[src/rtl/snitch_barrier_client_if.sv]
// Core-side barrier access bundle.
// Request and response valid/ready channels between a core and its barrier client.
interface snitch_barrier_client_if #(
   parameter int unsigned IdWidth    = 4,
   parameter int unsigned EpochWidth = 16
);
   logic                  req_valid;
   logic                  req_ready;
   logic [IdWidth-1:0]    req_id;
   logic                  rsp_valid;
   logic                  rsp_ready;
   logic [IdWidth-1:0]    rsp_id;
   logic [EpochWidth-1:0] rsp_data;
   logic                  rsp_error;

   modport master (
      output req_valid, req_id, rsp_ready,
      input  req_ready, rsp_valid, rsp_id, rsp_data, rsp_error
   );

   modport slave (
      input  req_valid, req_id, rsp_ready,
      output req_ready, rsp_valid, rsp_id, rsp_data, rsp_error
   );
endinterface

[src/rtl/snitch_barrier_client.sv]
// Per-core barrier initiator: one arrival pulse per request toward the hub,
// response held until the hub's release pulse (or an optional timeout).
module snitch_barrier_client #(
   parameter int unsigned IdWidth       = 4,
   parameter int unsigned EpochWidth    = 16,
   parameter int unsigned TimeoutCycles = 0
) (
   input  logic                    clk_i,
   input  logic                    rst_ni,
   snitch_barrier_client_if.slave  core,
   output logic                    barrier_o,
   input  logic                    barrier_i
);

   localparam int unsigned TimerW =
      (TimeoutCycles > 1) ? $clog2(TimeoutCycles) : 1;
   localparam logic [TimerW-1:0] TimerLast =
      TimerW'((TimeoutCycles == 0) ? 0 : TimeoutCycles - 1);

   typedef enum logic [1:0] {
      StIdle,
      StArrive,
      StWait,
      StResp
   } state_e;

   state_e                state_q, state_d;
   logic [IdWidth-1:0]    id_q, id_d;
   logic [EpochWidth-1:0] data_q, data_d;
   logic                  err_q, err_d;
   logic [EpochWidth-1:0] epoch_q, epoch_d;
   logic                  orphan_q, orphan_d;
   logic [TimerW-1:0]     timer_q, timer_d;
   logic                  timeout_hit;

   assign timeout_hit = (TimeoutCycles != 0) && (timer_q == TimerLast);

   // State and datapath registers, async cleared
   always_ff @(posedge clk_i or negedge rst_ni) begin
      if (!rst_ni) begin
         state_q  <= StIdle;
         id_q     <= '0;
         data_q   <= '0;
         err_q    <= 1'b0;
         epoch_q  <= '0;
         orphan_q <= 1'b0;
         timer_q  <= '0;
      end else begin
         state_q  <= state_d;
         id_q     <= id_d;
         data_q   <= data_d;
         err_q    <= err_d;
         epoch_q  <= epoch_d;
         orphan_q <= orphan_d;
         timer_q  <= timer_d;
      end
   end

   // Next state: every release bumps the epoch; a release outside WAIT
   // consumes a stale (timed-out) arrival still registered at the hub
   always_comb begin
      state_d  = state_q;
      id_d     = id_q;
      data_d   = data_q;
      err_d    = err_q;
      epoch_d  = epoch_q + EpochWidth'(barrier_i);
      orphan_d = orphan_q;
      timer_d  = '0;
      if (barrier_i && (state_q != StWait)) begin
         orphan_d = 1'b0;
      end
      unique case (state_q)
         StIdle: begin
            if (core.req_valid) begin
               id_d = core.req_id;
               if (orphan_q && !barrier_i) begin
                  state_d  = StWait;
                  orphan_d = 1'b0;
               end else begin
                  state_d = StArrive;
               end
            end
         end
         StArrive: begin
            state_d = StWait;
         end
         StWait: begin
            if (barrier_i) begin
               err_d   = 1'b0;
               data_d  = epoch_d;
               state_d = StResp;
            end else if (timeout_hit) begin
               err_d    = 1'b1;
               data_d   = epoch_q;
               orphan_d = 1'b1;
               state_d  = StResp;
            end else if (TimeoutCycles != 0) begin
               timer_d = (timer_q == '1) ? timer_q : timer_q + 1'b1;
            end
         end
         StResp: begin
            if (core.rsp_ready) begin
               state_d = StIdle;
            end
         end
         default: begin
            state_d = StIdle;
         end
      endcase
   end

   // Outputs decoded from state; response fields forced low outside RESP
   always_comb begin
      core.req_ready = rst_ni && (state_q == StIdle);
      barrier_o      = (state_q == StArrive);
      core.rsp_valid = (state_q == StResp);
      core.rsp_id    = (state_q == StResp) ? id_q : '0;
      core.rsp_data  = (state_q == StResp) ? data_q : '0;
      core.rsp_error = (state_q == StResp) && err_q;
   end

endmodule
[src/flat_wrapper.sv]
// flat-port wrapper written by rule: the top's interface ports become plain ports
module snitch_barrier_client_flat 
#(
   parameter int unsigned IdWidth       = 4,
   parameter int unsigned EpochWidth    = 16,
   parameter int unsigned TimeoutCycles = 0
)
  (clk_i, rst_ni, barrier_o, barrier_i, core_req_valid, core_req_id, core_rsp_ready, core_req_ready, core_rsp_valid, core_rsp_id, core_rsp_data, core_rsp_error);
  snitch_barrier_client_if #(.IdWidth(IdWidth), .EpochWidth(EpochWidth)) core_i ();
  input  logic clk_i;
  input  logic rst_ni;
  output logic barrier_o;
  input  logic barrier_i;
  input wire logic [$bits(core_i.req_valid)-1:0] core_req_valid;
  input wire logic [$bits(core_i.req_id)-1:0] core_req_id;
  input wire logic [$bits(core_i.rsp_ready)-1:0] core_rsp_ready;
  output wire logic [$bits(core_i.req_ready)-1:0] core_req_ready;
  output wire logic [$bits(core_i.rsp_valid)-1:0] core_rsp_valid;
  output wire logic [$bits(core_i.rsp_id)-1:0] core_rsp_id;
  output wire logic [$bits(core_i.rsp_data)-1:0] core_rsp_data;
  output wire logic [$bits(core_i.rsp_error)-1:0] core_rsp_error;
  assign core_i.req_valid = core_req_valid;
  assign core_i.req_id = core_req_id;
  assign core_i.rsp_ready = core_rsp_ready;
  assign core_req_ready = core_i.req_ready;
  assign core_rsp_valid = core_i.rsp_valid;
  assign core_rsp_id = core_i.rsp_id;
  assign core_rsp_data = core_i.rsp_data;
  assign core_rsp_error = core_i.rsp_error;
  snitch_barrier_client #(.IdWidth(IdWidth), .EpochWidth(EpochWidth), .TimeoutCycles(TimeoutCycles)) u_core (.clk_i(clk_i), .rst_ni(rst_ni), .core(core_i), .barrier_o(barrier_o), .barrier_i(barrier_i));
endmodule
[config.mk]
export PLATFORM = asap7
export DESIGN_NAME = snitch_barrier_client_flat
export DESIGN_NICKNAME = d
export VERILOG_FILES = /design/src/rtl/snitch_barrier_client_if.sv /design/src/rtl/snitch_barrier_client.sv /design/src/flat_wrapper.sv
export SDC_FILE = /design/constraint.sdc
export NUM_CORES = 1
export LEC_CHECK = 0
export BUFFER_PORTS_ARGS = -buffer_cell BUFx2_ASAP7_75t_R
export CAP_MARGIN = 20
export CORE_ASPECT_RATIO = 2
export CORE_MARGIN = 3
export CORE_UTILIZATION = 52
export CORNER = BC
export DETAILED_ROUTE_END_ITERATION = 10
export PLACE_DENSITY = 0.78
export SLEW_MARGIN = 25
export SYNTH_ARGS = -nofsm -noshare
export SYNTH_HDL_FRONTEND = slang
export SYNTH_SLANG_ARGS = --single-unit
[constraint.sdc]
# times in ps, capacitances in fF
create_clock -name clk_i -period 185 [get_ports clk_i]
set_input_delay 27.75 -clock clk_i [delete_from_list [all_inputs] [get_ports clk_i]]
set_output_delay 27.75 -clock clk_i [all_outputs]
set_load 0.5 [all_outputs]
[asap7_excerpts/config.mk]
# Excerpt of asap7/config.mk
# The design's config.mk overrides what is set with ?=.
export DONT_USE_CELLS          = *x1p*_ASAP7* *xp*_ASAP7*
export DONT_USE_CELLS          += SDF* ICG*
export IO_PLACER_H             ?= M4
export IO_PLACER_V             ?= M5
export PLACE_DENSITY ?= 0.60
export MIN_ROUTING_LAYER       ?= M2
export MIN_CLK_ROUTING_LAYER   ?= M4
export MAX_ROUTING_LAYER       ?= M7
[asap7_excerpts/tech.lef]
# Excerpt of asap7/lef/asap7_tech_1x_201209.lef
LAYER M2
  TYPE ROUTING ;
  DIRECTION HORIZONTAL ;
  WIDTH 0.018 ;
  PITCH 0.045 0.036 ;
END M2
LAYER M3
  TYPE ROUTING ;
  DIRECTION VERTICAL ;
  PITCH 0.036 ;
  WIDTH 0.018 ;
END M3
LAYER M4
  TYPE ROUTING ;
  DIRECTION HORIZONTAL ;
  PITCH 0.048 ;
  WIDTH 0.024 ;
END M4
LAYER M5
  TYPE ROUTING ;
  DIRECTION VERTICAL ;
  PITCH 0.048 ;
  WIDTH 0.024 ;
END M5
LAYER M6
  TYPE ROUTING ;
  DIRECTION HORIZONTAL ;
  PITCH 0.064 ;
  WIDTH 0.032 ;
END M6
LAYER M7
  TYPE ROUTING ;
  DIRECTION VERTICAL ;
  PITCH 0.064 ;
  WIDTH 0.032 ;
  TYPE ROUTING ;
  DIRECTION VERTICAL ;
END M7
# Excerpt of asap7/lef/asap7sc7p5t_28_R_1x_220121a.lef
SITE asap7sc7p5t
  CLASS CORE ;
  SIZE 0.054 BY 0.270 ;
END asap7sc7p5t
[asap7_excerpts/setRC.tcl]
# Excerpt of asap7/setRC.tcl
# Resistance in kohm and capacitance in fF, per um of wire. Final timing uses extracted values instead.
set_layer_rc -layer M2 -resistance 4.62311E-02 -capacitance 1.84542E-01
set_layer_rc -layer M3 -resistance 3.63251E-02 -capacitance 1.53955E-01
set_layer_rc -layer M4 -resistance 2.03083E-02 -capacitance 1.89434E-01
set_layer_rc -layer M5 -resistance 1.93005E-02 -capacitance 1.71593E-01
set_layer_rc -layer M6 -resistance 1.18619E-02 -capacitance 1.76146E-01
set_layer_rc -layer M7 -resistance 1.25311E-02 -capacitance 1.47030E-01
set_wire_rc -signal -resistance 3.23151E-02 -capacitance 1.73323E-01
set_wire_rc -clock -resistance 5.13971E-02 -capacitance 1.44549E-01
[asap7_excerpts/cells.lib]
/* An excerpt, not the whole library; the values are those that the flow read. It holds, for a
   selection of cell families, the type with the most total area after synthesis of run 1. It also
   covers part of the worst setup path after synthesis of run 1. Delay tables are given for some
   arcs of that path, cut to the rows and columns near its slews and loads. The other tables are
   samples, cut to their first index points. All files have the units and conditions of the first.
   Other cells, attributes and tables are omitted. */
/* asap7/lib/NLDM/asap7sc7p5t_AO_RVT_FF_nldm_211120.lib.gz */
library (asap7sc7p5t_AO_RVT_FF_nldm_211120) {
  delay_model : table_lookup;
  capacitive_load_unit (1,ff);
  leakage_power_unit : "1pW";
  time_unit : "1ps";
  voltage_unit : "1V";
  nom_temperature : 0;
  nom_voltage : 0.77;
  operating_conditions (PVT_0P77V_0C) {
    process : 1;
    temperature : 0;
    voltage : 0.77;
  }
  cell (AO31x2_ASAP7_75t_R) {
    area : 0.23328;
    leakage_power () {
      value : 141.733;
    }
    pin (Y) {
      direction : output;
      function : "(A1 * A2 * A3) + (B)";
      max_capacitance : 92.16;
    }
    pin (A1) {
      direction : input;
      capacitance : 1.23661;
    }
    pin (A2) {
      direction : input;
      capacitance : 1.15767;
    }
    pin (A3) {
      direction : input;
      capacitance : 1.1476;
    }
    pin (B) {
      direction : input;
      capacitance : 0.995971;
    }
  }
}
/* asap7/lib/NLDM/asap7sc7p5t_INVBUF_RVT_FF_nldm_220122.lib.gz */
library (asap7sc7p5t_INVBUF_RVT_FF_nldm_211120) {
  lu_table_template (delay_template_7x7_x1) {
    variable_1 : input_net_transition;
    variable_2 : total_output_net_capacitance;
  }
  cell (BUFx6f_ASAP7_75t_R) {
    area : 0.1458;
    pin (Y) {
      direction : output;
      function : "A";
      max_capacitance : 184.32;
      timing () {
        related_pin : "A";
        timing_sense : positive_unate;
        timing_type : combinational;
        cell_fall (delay_template_7x7_x1) {
          index_1 ("10, 20, 40");
          index_2 ("2.88, 5.76, 11.52");
          values ( \
            "13.3651, 14.9841, 17.745", \
            "16.4406, 18.0847, 20.795", \
            "20.8547, 22.59, 25.426" \
          );
        }
      }
    }
    pin (A) {
      direction : input;
      capacitance : 1.33316;
    }
  }
}
/* asap7/lib/NLDM/asap7sc7p5t_OA_RVT_FF_nldm_211120.lib.gz */
library (asap7sc7p5t_OA_RVT_FF_nldm_211120) {
  lu_table_template (delay_template_7x7_x1) {
    variable_1 : input_net_transition;
    variable_2 : total_output_net_capacitance;
  }
  cell (OA21x2_ASAP7_75t_R) {
    area : 0.10206;
    pin (Y) {
      direction : output;
      function : "(A1 * B) + (A2 * B)";
      max_capacitance : 92.16;
      timing () {
        related_pin : "A1";
        timing_sense : positive_unate;
        timing_type : combinational;
        cell_rise (delay_template_7x7_x1) {
          index_1 ("5, 10, 20");
          index_2 ("1.44, 2.88");
          values ( \
            "15.7801, 18.3333", \
            "17.2546, 19.8084", \
            "20.0816, 22.6091" \
          );
        }
      }
    }
    pin (A1) {
      direction : input;
      capacitance : 0.618357;
    }
    pin (A2) {
      direction : input;
      capacitance : 0.64849;
    }
    pin (B) {
      direction : input;
      capacitance : 0.636321;
    }
  }
}
/* asap7/lib/NLDM/asap7sc7p5t_SIMPLE_RVT_FF_nldm_211120.lib.gz */
library (asap7sc7p5t_SIMPLE_RVT_FF_nldm_250407) {
  lu_table_template (delay_template_7x7) {
    variable_1 : input_net_transition;
    variable_2 : total_output_net_capacitance;
  }
  power_lut_template (power_template_7x7) {
    variable_1 : input_transition_time;
    variable_2 : total_output_net_capacitance;
  }
  cell (NOR2x1_ASAP7_75t_R) {
    area : 0.08748;
    cell_leakage_power : 45.8729;
    leakage_power () {
      value : 45.8729;
    }
    pin (Y) {
      direction : output;
      function : "(!A * !B)";
      max_capacitance : 46.08;
      internal_power () {
        related_pin : "B";
        rise_power (power_template_7x7) {
          index_1 ("5, 10");
          index_2 ("0.72, 1.44");
          values ( \
            "0.582777, 0.596245", \
            "0.567803, 0.578972" \
          );
        }
      }
    }
    pin (A) {
      direction : input;
      capacitance : 1.08944;
    }
    pin (B) {
      direction : input;
      capacitance : 1.10419;
    }
  }
  cell (OR3x1_ASAP7_75t_R) {
    area : 0.08748;
    pin (Y) {
      direction : output;
      function : "(A) + (B) + (C)";
      max_capacitance : 46.08;
      timing () {
        related_pin : "C";
        timing_sense : positive_unate;
        timing_type : combinational;
        cell_fall (delay_template_7x7) {
          index_1 ("20, 40, 80");
          index_2 ("0.72, 1.44");
          values ( \
            "22.3352, 24.8895", \
            "24.8863, 27.5249", \
            "28.8688, 31.6153" \
          );
        }
      }
    }
    pin (A) {
      direction : input;
      capacitance : 0.653695;
    }
    pin (B) {
      direction : input;
      capacitance : 0.613187;
    }
    pin (C) {
      direction : input;
      capacitance : 0.646268;
    }
  }
  cell (OR5x1_ASAP7_75t_R) {
    area : 0.11664;
    pin (Y) {
      direction : output;
      function : "(A) + (B) + (C) + (D) + (E)";
      max_capacitance : 46.08;
      timing () {
        related_pin : "E";
        timing_sense : positive_unate;
        timing_type : combinational;
        cell_fall (delay_template_7x7) {
          index_1 ("5, 10, 20");
          index_2 ("0.72, 1.44, 2.88");
          values ( \
            "31.5083, 34.6834, 39.835", \
            "32.3439, 35.5111, 40.6736", \
            "33.7983, 36.968, 42.1233" \
          );
        }
      }
    }
    pin (A) {
      direction : input;
      capacitance : 0.56734;
    }
    pin (B) {
      direction : input;
      capacitance : 0.522478;
    }
    pin (C) {
      direction : input;
      capacitance : 0.520474;
    }
    pin (D) {
      direction : input;
      capacitance : 0.52088;
    }
    pin (E) {
      direction : input;
      capacitance : 0.561649;
    }
  }
  cell (XOR2x2_ASAP7_75t_R) {
    area : 0.16038;
    pin (Y) {
      direction : output;
      function : "(A * !B) + (!A * B)";
      max_capacitance : 92.16;
      timing () {
        related_pin : "B";
        timing_sense : non_unate;
        timing_type : combinational;
        cell_rise (delay_template_7x7) {
          index_1 ("5, 10");
          index_2 ("1.44, 2.88");
          values ( \
            "23.7563, 26.3745", \
            "25.3921, 28.0178" \
          );
        }
      }
    }
    pin (A) {
      direction : input;
      capacitance : 0.995826;
    }
    pin (B) {
      direction : input;
      capacitance : 1.08174;
    }
  }
}
/* asap7/lib/NLDM/asap7sc7p5t_SEQ_RVT_FF_nldm_220123.lib */
library (asap7sc7p5t_SEQ_RVT_FF_nldm_220123) {
  lu_table_template (delay_template_7x7) {
    variable_1 : input_net_transition;
    variable_2 : total_output_net_capacitance;
  }
  power_lut_template (passive_power_template_7x1) {
    variable_1 : input_transition_time;
  }
  cell (DFFASRHQNx1_ASAP7_75t_R) {
    area : 0.37908;
    leakage_power () {
      value : 190.671;
    }
    pin (QN) {
      direction : output;
      function : "IQN";
      max_capacitance : 46.08;
      timing () {
        related_pin : "CLK";
        timing_sense : non_unate;
        timing_type : rising_edge;
        cell_fall (delay_template_7x7) {
          index_1 ("5, 10");
          index_2 ("2.88, 5.76");
          values ( \
            "46.7566, 56.3899", \
            "48.2945, 57.9249" \
          );
        }
      }
    }
    pin (CLK) {
      direction : input;
      capacitance : 0.503152;
      internal_power () {
        when : "(!D * !RESETN * !SETN * !QN)";
        rise_power (passive_power_template_7x1) {
          index_1 ("5, 10, 20");
          values ( \
            "0.3345, 0.32966, 0.324972" \
          );
        }
      }
    }
    pin (D) {
      direction : input;
      capacitance : 0.623429;
    }
    pin (RESETN) {
      direction : input;
      capacitance : 0.802909;
    }
    pin (SETN) {
      direction : input;
      capacitance : 1.16446;
    }
    ff (IQN,IQNN) {
      clear : "!SETN";
      clocked_on : "CLK";
      next_state : "!D";
      preset : "!RESETN";
    }
  }
}
# Use of the excerpt's cells after synthesis of run 1
# synth_cells_by_type
lib_cell,count,total_area_um2
DFFASRHQNx1,39,14.784
NOR2x1,30,2.624
AO31x2,8,1.866
OA21x2,16,1.633
XOR2x2,6,0.962
OR3x1,10,0.875
OR5x1,7,0.816
BUFx6f,1,0.146
other types (16),73,6.153
total,190,29.860

# Slew, load and delay along the worst setup path after synthesis of run 1
# OpenSTA, ideal clock, no wires.
# synth_launch
path_kind,flip-flop to flip-flop
launch_clk_at_ps,0.0
# synth_arcs
lib_cell,arc,edge_in_out,input_slew_ps,fanout,output_load_fF,arc_delay_ps
DFFASRHQNx1,CLK->QN,rise->fall,0.0,6,4.58,50.9
OR3x1,C->Y,fall->fall,34.9,2,1.19,25.9
OR5x1,E->Y,fall->fall,11.3,1,1.33,35.2
BUFx6f,A->Y,fall->fall,15.0,7,6.59,16.9
XOR2x2,B->Y,fall->rise,9.2,2,1.23,24.7
OA21x2,A1->Y,rise->rise,8.6,1,0.62,15.4
# synth_capture
arrival_time_ps,169.1
t_required_ps,170.3
slack_ps,1.2

==> metrics.md, run 1 <==
| Metric | Value |
|---|---|
| Vias after detailed routing | 1992 |
| Sw Share | 0.358 |
| Period minus WS final | 182 ps |
| Count of input and output buffers | 31 |
| Layout area overhead | 28.9% |
| Critical Path Fanout Max | 9 |
| Row count | 38 |
| Peak Freq | 5480 MHz |
| Critical path capture point type | output pin |
| # IOs | 33 |
| GRT Residual Overflow | 0 |
| NetSw | 589 µW |
| VDD IR max | 0.0172 V |
| Final hold vios | 0 |
| Cell taking the most area after synthesis | DFFASRHQNx1 |
| Pint | 1060 µW |
| TritonCTS sink count | 39 |
| Placed Cells | 339 |
| Initial DRT Pass Iterations | 2 |
| CTS tree | built |
| Post-route ant nets | 0 |
| Vias per cell | 5.60 |
| Drt total wl | 614 µm |
| First-pass GRT wire length | 961 µm |
| Tcrit/Tclk final | 0.986 |
| Post-synthesis sequential area ratio | 0.495 |
| M4 WL post-DR | a little over 60 µm |
| WL M2 | 188 µm |
| M3 Routed Length | 342 µm |
| Placeable Area | 54.3 µm² |
| DP HPWL | between 400 and 500 µm |
| Seq cells post-synth | 39 |
| Post-layout total power | 1640 µW |
| Fin. max-slew vios | 0 |
| Top cells by area, synth | DFFASRHQNx1 50%, NOR2x1 8.8%, AO31x2 6.3% |
| Avg Cell Area, Syn | 0.157 µm² |
| Pleak | ~0.018 µW |
| Cells after Synth | 190 |
| # nets final | ~290 |
| RSZ-0062 raised after global routing | yes |
| DRC | 0 |
| GPL Wtd Cong | 0.547 |
| Initial DRC count | 26 |
| Max clock buf depth | 2 |
| Data arrival time of the worst path | 155 ps |
| Total track usage | 0.0405 |
| Yosys cell types | 24 |
| Status | finished clean |
| Yosys top cell area share | 0.495 |
| Yosys warning total | 1 |
| Min-delay worst type | in -> reg |
| Worst EP required | 157 ps |
| Number of setup violations in the final report | 0 |
| Max-cap viol count | 0 |
| Slew @ Worst Pin | 87.5 ps |
| Initial Util | 0.550 |
| Most frequent cells in the layout | 39 x DFFASRHQNx1, 39 x TIEHIx1, 38 x BUFx2 |
| Die Ht | approximately 17 µm |
| Cell Pwr Density | 42800 nW/µm² |
| Synthesized area | about 30 µm² |
| Maximum level of the CTS H-tree | 2 |
| # diodes | 0 |
| Power share of the clock group | 0.124 |
| Routed len/inst | 1.72 µm |
| Final non-filler cell total | 356 |
| TritonCTS Buffers | 5 |
| Die area | around 190 µm² |
| Clock-pin transition on the worst setup and hold timing paths | 25 ps |
| Startpoint Class | flip-flop |
| Combinational power share | 0.497 |
| Sequential Power Share | 0.378 |
| Clk_skew | 3.74 ps |
| Die Wd | 11.4 µm |
| Max_slew headroom | 0.726 |
| Vias in the first global route | 1905 |
| CTS root buf | BUFx2 |
| Layout cell share with drive strength beyond 1 | 0.396 |
| Largest net degree at the start of global routing | 40 |
| Clk Latency, worst-skew pair | 40 ps |
| Setup Crit Path Kind | reg -> out |
## per-layer routing
| layer | GRT usage | part of all wire |
|---|---|---|
| M3 | 0.0914 | 0.56 |
| M7 | 0 | 0 |
| M4 | 0.0220 | 0.099 |
| M2 | 0.0666 | 0.31 |
| M5 | 0.0152 | 0.034 |
| M6 | 0 | 0 |
## stage by stage
| stage | hold slack, ps | TNS, ps | worst slack (ps) | utilization | cell area, µm² |
|---|---|---|---|---|---|
| floorplan | 10.8 | 0 | 1.20 | - | 31.5 |
| global placement | 44.3 | 0 | 8.81 | 0.673 | 36.5 |
| detailed placement | 44.6 | 0 | 6.74 | 0.673 | 36.5 |
| CTS | 1.46 | 0 | 0.994 | 0.703 | 38.2 |
| global route | 3.96 | -42.5 | -3.69 | 0.709 | 38.5 |
| finish | 6.83 | 0 | 2.52 | 0.709 | 38.5 |
## cell families after synthesis
family / synth area share
flops: 0.495
xor+xnor: 0.0483
compound gates: 0.146
buf+inv: 0.0474
other cells: 0.00293
simple gates: 0.261
## power groups by stage
stage,logic [µW],registers (µW),clock network [µW]
after floorplan,532,630,0
after global placement,747,635,0
after detailed placement,751,639,0
after CTS,803,622,207
after global routing,861,632,217
final,818,622,205
## worst paths after layout
kind                                                from                       endpoint  slack (ps)  cells after the start
max                        u_core.state_q[0]$_DFFE_PN0P_               core_rsp_data[2]           3                      4
min                                       core_rsp_ready  u_core.state_q[1]$_DFFE_PN0P_           7                      3
max reg2reg                  u_core.epoch_q[2]$_DFF_PN0_   u_core.data_q[7]$_DFFE_PN0P_           4                      4
min reg2reg                 u_core.data_q[2]$_DFFE_PN0P_   u_core.data_q[2]$_DFFE_PN0P_          50                      2
max in group asynchronous                         rst_ni    u_core.epoch_q[8]$_DFF_PN0_         149                      2
min in group asynchronous                         rst_ni     u_core.id_q[2]$_DFFE_PN0P_          11                      2
## critical path, stage by stage, from the launching register on
cell and delay (ps):
DFFASRHQNx1 49, OR2x6 26, BUFx12f 15, NOR2x1 8
BUFx2 14
## registers in the layout, indices dropped and copies added (netlist names)
signal and flops:
u_core.data_q 16, u_core.epoch_q 16, u_core.id_q 4, u_core.orphan_q 1
u_core.state_q 2
## what timing repair did
action                                 4_1_cts  5_1_grt
resized for setup                            1        7
endpoints found under the hold margin        4        1
setup buffers                                4        0
pin swaps                                    1        0
setup endpoints to repair                   21       17
hold buffers                                 4        1
## cell type report
cell class              instances  area, µm²
clock buffers                   7      0.773
clock inverters                 1     0.0729
fillers                       292       15.8
inverters                      12      0.539
multi-input cells             126       13.7
flip-flops and latches         39       14.8
well taps                      76       2.22
tie cells                      40       1.75
repair buffers                 55       4.68
## Yosys cell counts
| cell type | count |
|---|---|
| TIELOx1 | 1 |
| AO32x1 | 1 |
| OAI21x1 | 4 |
| AO21x1 | 3 |
| INVx1 | 12 |
| OR3x1 | 10 |
| AND3x1 | 4 |
| TIEHIx1 | 1 |
| AO31x2 | 8 |
| BUFx3 | 1 |
| DFFASRHQNx1 | 39 |
| XNOR2x2 | 3 |
| NAND2x1 | 14 |
| BUFx2 | 9 |
| AND4x1 | 1 |
| OR4x2 | 2 |
| BUFx6f | 1 |
| OR5x1 | 7 |
| OA21x2 | 16 |
| OR2x2 | 4 |
| AND2x2 | 8 |
| OR4x1 | 5 |
| NOR2x1 | 30 |
| XOR2x2 | 6 |
Note: power is estimated with default switching activity, not from simulation.
==> run 2, diff against run 1 <==
--- a/config.mk
+++ b/config.mk
@@ -9,10 +9,9 @@
 export CAP_MARGIN = 20
 export CORE_ASPECT_RATIO = 2
 export CORE_MARGIN = 3
-export CORE_UTILIZATION = 52
+export CORE_UTILIZATION = 40
 export CORNER = BC
 export DETAILED_ROUTE_END_ITERATION = 10
-export PLACE_DENSITY = 0.78
 export SLEW_MARGIN = 25
 export SYNTH_ARGS = -nofsm -noshare
 export SYNTH_HDL_FRONTEND = slang
==> run 2 against run 1 <==
Effect of this change:
- first-iteration DRC count grew 88%
- final cell count grew 3.9%
- flip-flop and latch count is the same
- critical path type unchanged
- die area grew 16%
- critical path depth is the same
- highest routed layer unchanged
==> metrics.md, run 2 (synthesized netlist as in run 1, its figures left out) <==
| Metric | Value |
|---|---|
| Status | finished clean |
| Setup ws final | 1.37 ps |
| Clock-pin transition on the worst setup and hold timing paths | 18 ps |
| Layout cell share with drive strength beyond 1 | 0.411 |
| Total track usage | 0.0347 |
| Period minus WS final | approximately 180 ps |
| Combinational power share | 0.498 |
| Final design utilization | 0.548 |
| Row count | 44 |
| Cell Pwr Density | 43400 nW/µm² |
| Data arrival time of the worst path | 156 ps |
| RR Endpoint | u_core.data_q[12]$_DFFE_PN0P_ |
| Sw Share | 0.354 |
| Reg2Reg Launch Point | u_core.epoch_q[3]$_DFF_PN0_ |
| Most frequent cells in the layout | 39 x DFFASRHQNx1, 39 x TIEHIx1, 31 x BUFx3 |
| Final hold vios | 0 |
| # nets final | 290 |
| Clk_skew | 2.39 ps |
| DRC | 0 |
| Startpoint Class | flip-flop |
| # IOs | 33 |
| Max clock buf depth | 2 |
| Post-DP Area | 37.1 µm² |
| Die Wd | about 12 µm |
| CTS root buf | BUFx4 |
| Initial Util | 0.416 |
| Critical Path Fanout Max | 7 |
| Initial DRC count | 49 |
| Pint | 1100 µW |
| Clk Latency, worst-skew pair | 42 ps |
| Power share of the clock group | 0.139 |
| DP HPWL | 487 µm |
| TritonCTS Buffers | 5 |
| Critical-path cell list | OR2x2 -> BUFx6f -> NOR2x1 -> BUFx2 |
| Pleak | 0.0189 µW |
| R2R depth | 5 |
| Post-route ant nets | 0 |
| Worst EP required | 157 ps |
| Routed len/inst | around 1.7 µm |
| Maximum level of the CTS H-tree | 2 |
| CP max-delay cell | DFFASRHQNx1 |
| Initial DRT Pass Iterations | 2 |
| Die area | between 200 and 250 µm² |
| Die Ht | roughly 18 µm |
| CP Launch Point | u_core.state_q[0]$_DFFE_PN0P_ |
| R2R Setup Slk | approximately 7.7 ps |
| Setup Crit Path Kind | reg -> out |
| Post-layout total power | 1710 µW |
| DP Worst Slack | 9.41 ps |
| Layout area overhead | 31.8% |
| GRT Residual Overflow | 0 |
| Tcrit/Tclk final | 0.993 |
| GPL Wtd Cong | about 0.50 |
| NetSw | 605 µW |
| RSZ-0062 raised after global routing | yes |
| Number of setup violations in the final report | 0 |
| Max-cap viol count | 0 |
| Worst setup path end | core_rsp_id[1] |
| CTS tree | built |
| Critical path capture point type | output pin |
| Slew @ Worst Pin | 90.6 ps |
| Final non-filler cell total | 370 |
| Min-delay worst type | in -> reg |
| Vias per cell | 5.36 |
| Hold Path Depth | 3 |
| First-pass GRT wire length | 954 µm |
| Maximum cell stage delay along the critical path | 46 ps |
| Largest regs | u_core.data_q x16, u_core.epoch_q x16, u_core.id_q x4 |
| # diodes | 0 |
| Sequential Power Share | 0.364 |
| Fin. max-slew vios | 0 |
| Count of input and output buffers | 31 |
| Vias after detailed routing | between 1.5k and 2k |
| Peak Freq | 5450 MHz |
| Max_slew headroom | 0.717 |
| Drt total wl | 634 µm |
| Placeable Area | 71.9 µm² |
| TritonCTS sink count | 39 |
| VDD IR max | roughly 0.0076 V |
| Placed Cells | 354 |
| Vias in the first global route | 1826 |
| Largest net degree at the start of global routing | 40 |
| Design area | between 30 and 40 µm² |
## run 2: cell type report
cell class	count	area [µm²]
Fill cell	416	32.5
Sequential cell	39	14.8
Multi-Input combinational cell	126	13.7
Timing Repair Buffer	57	4.97
Tap cell	88	2.57
Tie cell	40	1.75
Clock buffer	7	0.919
Inverter	12	0.539
Clock inverter	1	0.0729
## run 2: critical path, delay by kind of cell (launching register included)
family,cells,cell delay (ps)
DFF,1,46
buffers and inverters,2,32
and+or+nand+nor,2,33
## run 2: stage by stage
stage / hold WS, ps / setup TNS, ps
3_5_place_dp: 44.5 / 0
4_1_cts: 1.24 / 0
2_1_floorplan: 10.8 / 0
5_1_grt: 4.31 / -79.2
3_3_place_gp: 44.5 / 0
6_report: 5.33 / 0
## run 2: worst min path at each step
stage                                          endpoint           start  slack [ps]
after floorplan            u_core.data_q[0]$_DFFE_PN0P_          rst_ni          11
after global placement       u_core.id_q[2]$_DFFE_PN0P_  core_req_id[2]          44
after detailed placement     u_core.id_q[3]$_DFFE_PN0P_  core_req_id[3]          44
after CTS                 u_core.state_q[0]$_DFFE_PN0P_  core_req_valid           1
after global routing      u_core.state_q[1]$_DFFE_PN0P_  core_rsp_ready           4
final                     u_core.state_q[1]$_DFFE_PN0P_  core_rsp_ready           5
## run 2: repair_timing
| action | in CTS | in global routing |
|---|---|---|
| endpoints found under the hold margin | 4 | 1 |
| pin swaps | 0 | 1 |
| setup buffers | 3 | 0 |
| resized for setup | 2 | 24 |
| hold buffers | 4 | 1 |
| gates cloned | 0 | 1 |
| setup endpoints to repair | 22 | 22 |
## run 2: power by group through the flow
stage	logic, µW	clock network (µW)	registers, µW
2_1_floorplan	532	0	630
3_3_place_gp	777	0	629
3_5_place_dp	780	0	630
4_1_cts	809	238	616
5_1_grt	897	248	630
6_report	849	236	620
## run 2: layer usage
layer | routed length, µm | share of wire | track usage | vias to the layer above
M7 | 0 | 0 | 0 | -
M6 | 0 | 0 | 0 | 0
M5 | 25 | 0.039 | 0.0138 | 0
M4 | 53 | 0.084 | 0.0171 | 23
M3 | 344 | 0.54 | 0.0772 | 74
M2 | 210 | 0.33 | 0.0599 | 1107
M1 | - | - | - | 779
==> run 3, diff against run 2 <==
--- a/config.mk
+++ b/config.mk
@@ -5,7 +5,7 @@
 export SDC_FILE = /design/constraint.sdc
 export NUM_CORES = 1
 export LEC_CHECK = 0
-export BUFFER_PORTS_ARGS = -buffer_cell BUFx2_ASAP7_75t_R
+export BUFFER_PORTS_ARGS = -buffer_cell BUFx4_ASAP7_75t_R
 export CAP_MARGIN = 20
 export CORE_ASPECT_RATIO = 2
 export CORE_MARGIN = 3
==> constraint.sdc (replaced) <==
# times in ps, capacitances in fF
create_clock -name clk_i -period 179 [get_ports clk_i]
set_input_delay 26.85 -clock clk_i [delete_from_list [all_inputs] [get_ports clk_i]]
set_output_delay 26.85 -clock clk_i [all_outputs]
set_load 0.5 [all_outputs]
==> run 3 against run 2 <==
Effect of this change:
- the flow now finishes with violations (setup timing)
- final cell count increased by 0.27%
- combinational power grew 24%
- critical path depth is the same
- first-iteration DRC count decreased by 37%
- design area is 5.6% higher
- sequential share of layout area down 2.0 points
- highest routed layer unchanged
==> metrics.md, run 3 (synthesized netlist as in run 1, its figures left out) <==
| Metric | Value |
|---|---|
| Slew @ Worst Pin | roughly 110 ps |
| Worst EP required | 152 ps |
| R2R Setup Slk | 3 ps |
| Row count | 44 |
| Largest net degree at the start of global routing | 40 |
| Drt total wl | between 600 and 700 µm |
| Clk Latency, worst-skew pair | 42 ps |
| Placeable Area | 71.9 µm² |
| TritonCTS sink count | 39 |
| Critical-path cell list | OR2x2 -> BUFx6f -> NOR2x1 -> BUFx4f |
| Maximum cell stage delay along the critical path | 44 ps |
| CP max-delay cell | DFFASRHQNx1 |
| Vias per cell | 5.49 |
| Fin. max-slew vios | 0 |
| Initial DRT Pass Iterations | 4 |
| Post-route ant nets | 0 |
| Design area | 41.5 µm² |
| Hold_buf cts | 0 |
| TritonCTS Buffers | 5 |
| Clk_skew | 2.31 ps |
| Max-cap viol count | 0 |
| Final non-filler cell total | approximately 370 |
| GPL Wtd Cong | 0.517 |
| Critical Path Fanout Max | 8 |
| VDD IR max | 0.00748 V |
| Setup ws final | -5.78 ps |
| Peak Freq | 5410 MHz |
| # diodes | 0 |
| Count of input and output buffers | 31 |
| Final hold vios | 0 |
| Worst hold slack | roughly 3.6 ps |
| Placed Cells | 355 |
| CTS root buf | BUFx4 |
| Startpoint Class | flip-flop |
| Die area | 221 µm² |
| Number of setup violations in the final report | 21 |
| Vias after detailed routing | 2038 |
| Vias in the first global route | about 1.9k |
| GRT Residual Overflow | 0 |
| Die Ht | 18.2 µm |
| CP Buf/Inv Count | 2 |
| Max clock buf depth | 2 |
| Post-DP Area | 38.3 µm² |
| DP HPWL | 515 µm |
| Layout fillers | slightly below 400 |
| Period minus WS final | 185 ps |
| Initial DRC count | 31 |
| Layout area overhead | 39.1% |
| Pleak | 0.0213 µW |
| Total track usage | 0.0368 |
| Maximum level of the CTS H-tree | 2 |
| Max_slew headroom | 0.654 |
| Data arrival time of the worst path | 158 ps |
| # IOs | 33 |
| Cell Pwr Density | between 40000 and 50000 nW/µm² |
| Min-delay worst type | in -> reg |
| Critical path capture point type | output pin |
| Layout cell share with drive strength beyond 1 | 0.449 |
| Clock-pin transition on the worst setup and hold timing paths | 17 ps |
| Violated checks | setup timing |
| Largest regs | u_core.data_q x16, u_core.epoch_q x16, u_core.id_q x4 |
| DRC | 0 |
| Status | complete, but fails checks |
| RSZ-0062 raised after global routing | yes |
| CTS tree | built |
| Setup Crit Path Kind | reg -> out |
| Crit path max-delay family | flip-flops |
| Most frequent cells in the layout | 39 x DFFASRHQNx1, 39 x TIEHIx1, 21 x BUFx6f |
| Routed len/inst | 1.78 µm |
| Initial Util | 0.416 |
| # nets final | 291 |
| Tcrit/Tclk final | 1.03 |
| First-pass GRT wire length | 1010 µm |
| Die Wd | 12.1 µm |
[run 3: changes by cell type in the layout (fill, tap and decap cells not counted), sizes merged]
cell,delta
BUF,+2
INV,-1
[run 3: power by group]
group,internal (µW),switching (µW),leakage [µW],total [µW]
clock,119,106,0.000696,225
combinational,606,441,0.0160,1050
sequential,509,137,0.00460,646
total,1230,684,0.0213,1920
[run 3: path summary, 6_finish.rpt]
check	startpoint	to	cells after the start
max	u_core.state_q[0]$_DFFE_PN0P_	core_rsp_id[3]	4
min	core_req_id[2]	u_core.id_q[2]$_DFFE_PN0P_	2
max reg2reg	u_core.epoch_q[3]$_DFF_PN0_	u_core.data_q[11]$_DFFE_PN0P_	4
min reg2reg	u_core.id_q[3]$_DFFE_PN0P_	u_core.id_q[3]$_DFFE_PN0P_	2
max in group asynchronous	rst_ni	u_core.epoch_q[1]$_DFF_PN0_	2
min in group asynchronous	rst_ni	u_core.data_q[13]$_DFFE_PN0P_	2
[run 3: repair_timing]
item	CTS	global route
endpoints found under the hold margin	0	0
cloned	1	0
resized for setup	32	24
setup endpoints to repair	21	34
pin swaps	1	4
setup buffers	2	6
[run 3: metal layers]
layer	routed length (µm)	track usage	share of wire	vias to the layer above
M4	50	0.0178	0.076	24
M1	-	-	-	781
M3	380	0.0863	0.57	84
M2	212	0.0613	0.32	1149
M6	0	0	0	0
M7	0	0	0	-
M5	19	0.0114	0.029	0
[run 3: through the flow]
step / setup slack [ps] / power [µW] / TNS, ps / utilization
finish: -5.78 / 1920 / -88.7 / 0.578
global route: -12.9 / 1990 / -225 / 0.578
CTS: -5.70 / 1820 / -77.6 / 0.558
detailed placement: 3.17 / 1530 / 0 / 0.533
global placement: 3.99 / 1520 / 0 / 0.533
floorplan: 0.129 / 1200 / 0 / -
[run 3: final cells by class]
type | count | area, µm² | share of cell area
multi-input cells | 126 | 14.3 | 0.344
well taps | 88 | 2.57 | 0.0618
clock buffers | 8 | 0.889 | 0.0214
flip-flops and latches | 39 | 14.8 | 0.356
tie cells | 40 | 1.75 | 0.0421
inverters | 12 | 0.598 | 0.0144
repair buffers | 58 | 6.68 | 0.161
[run 3: worst reg2reg max path: stages (launching register included)]
cell         delay [ps]
DFFASRHQNx1          51
OR4x2                35
OR5x1                35
XOR2x2               26
OA21x2               16
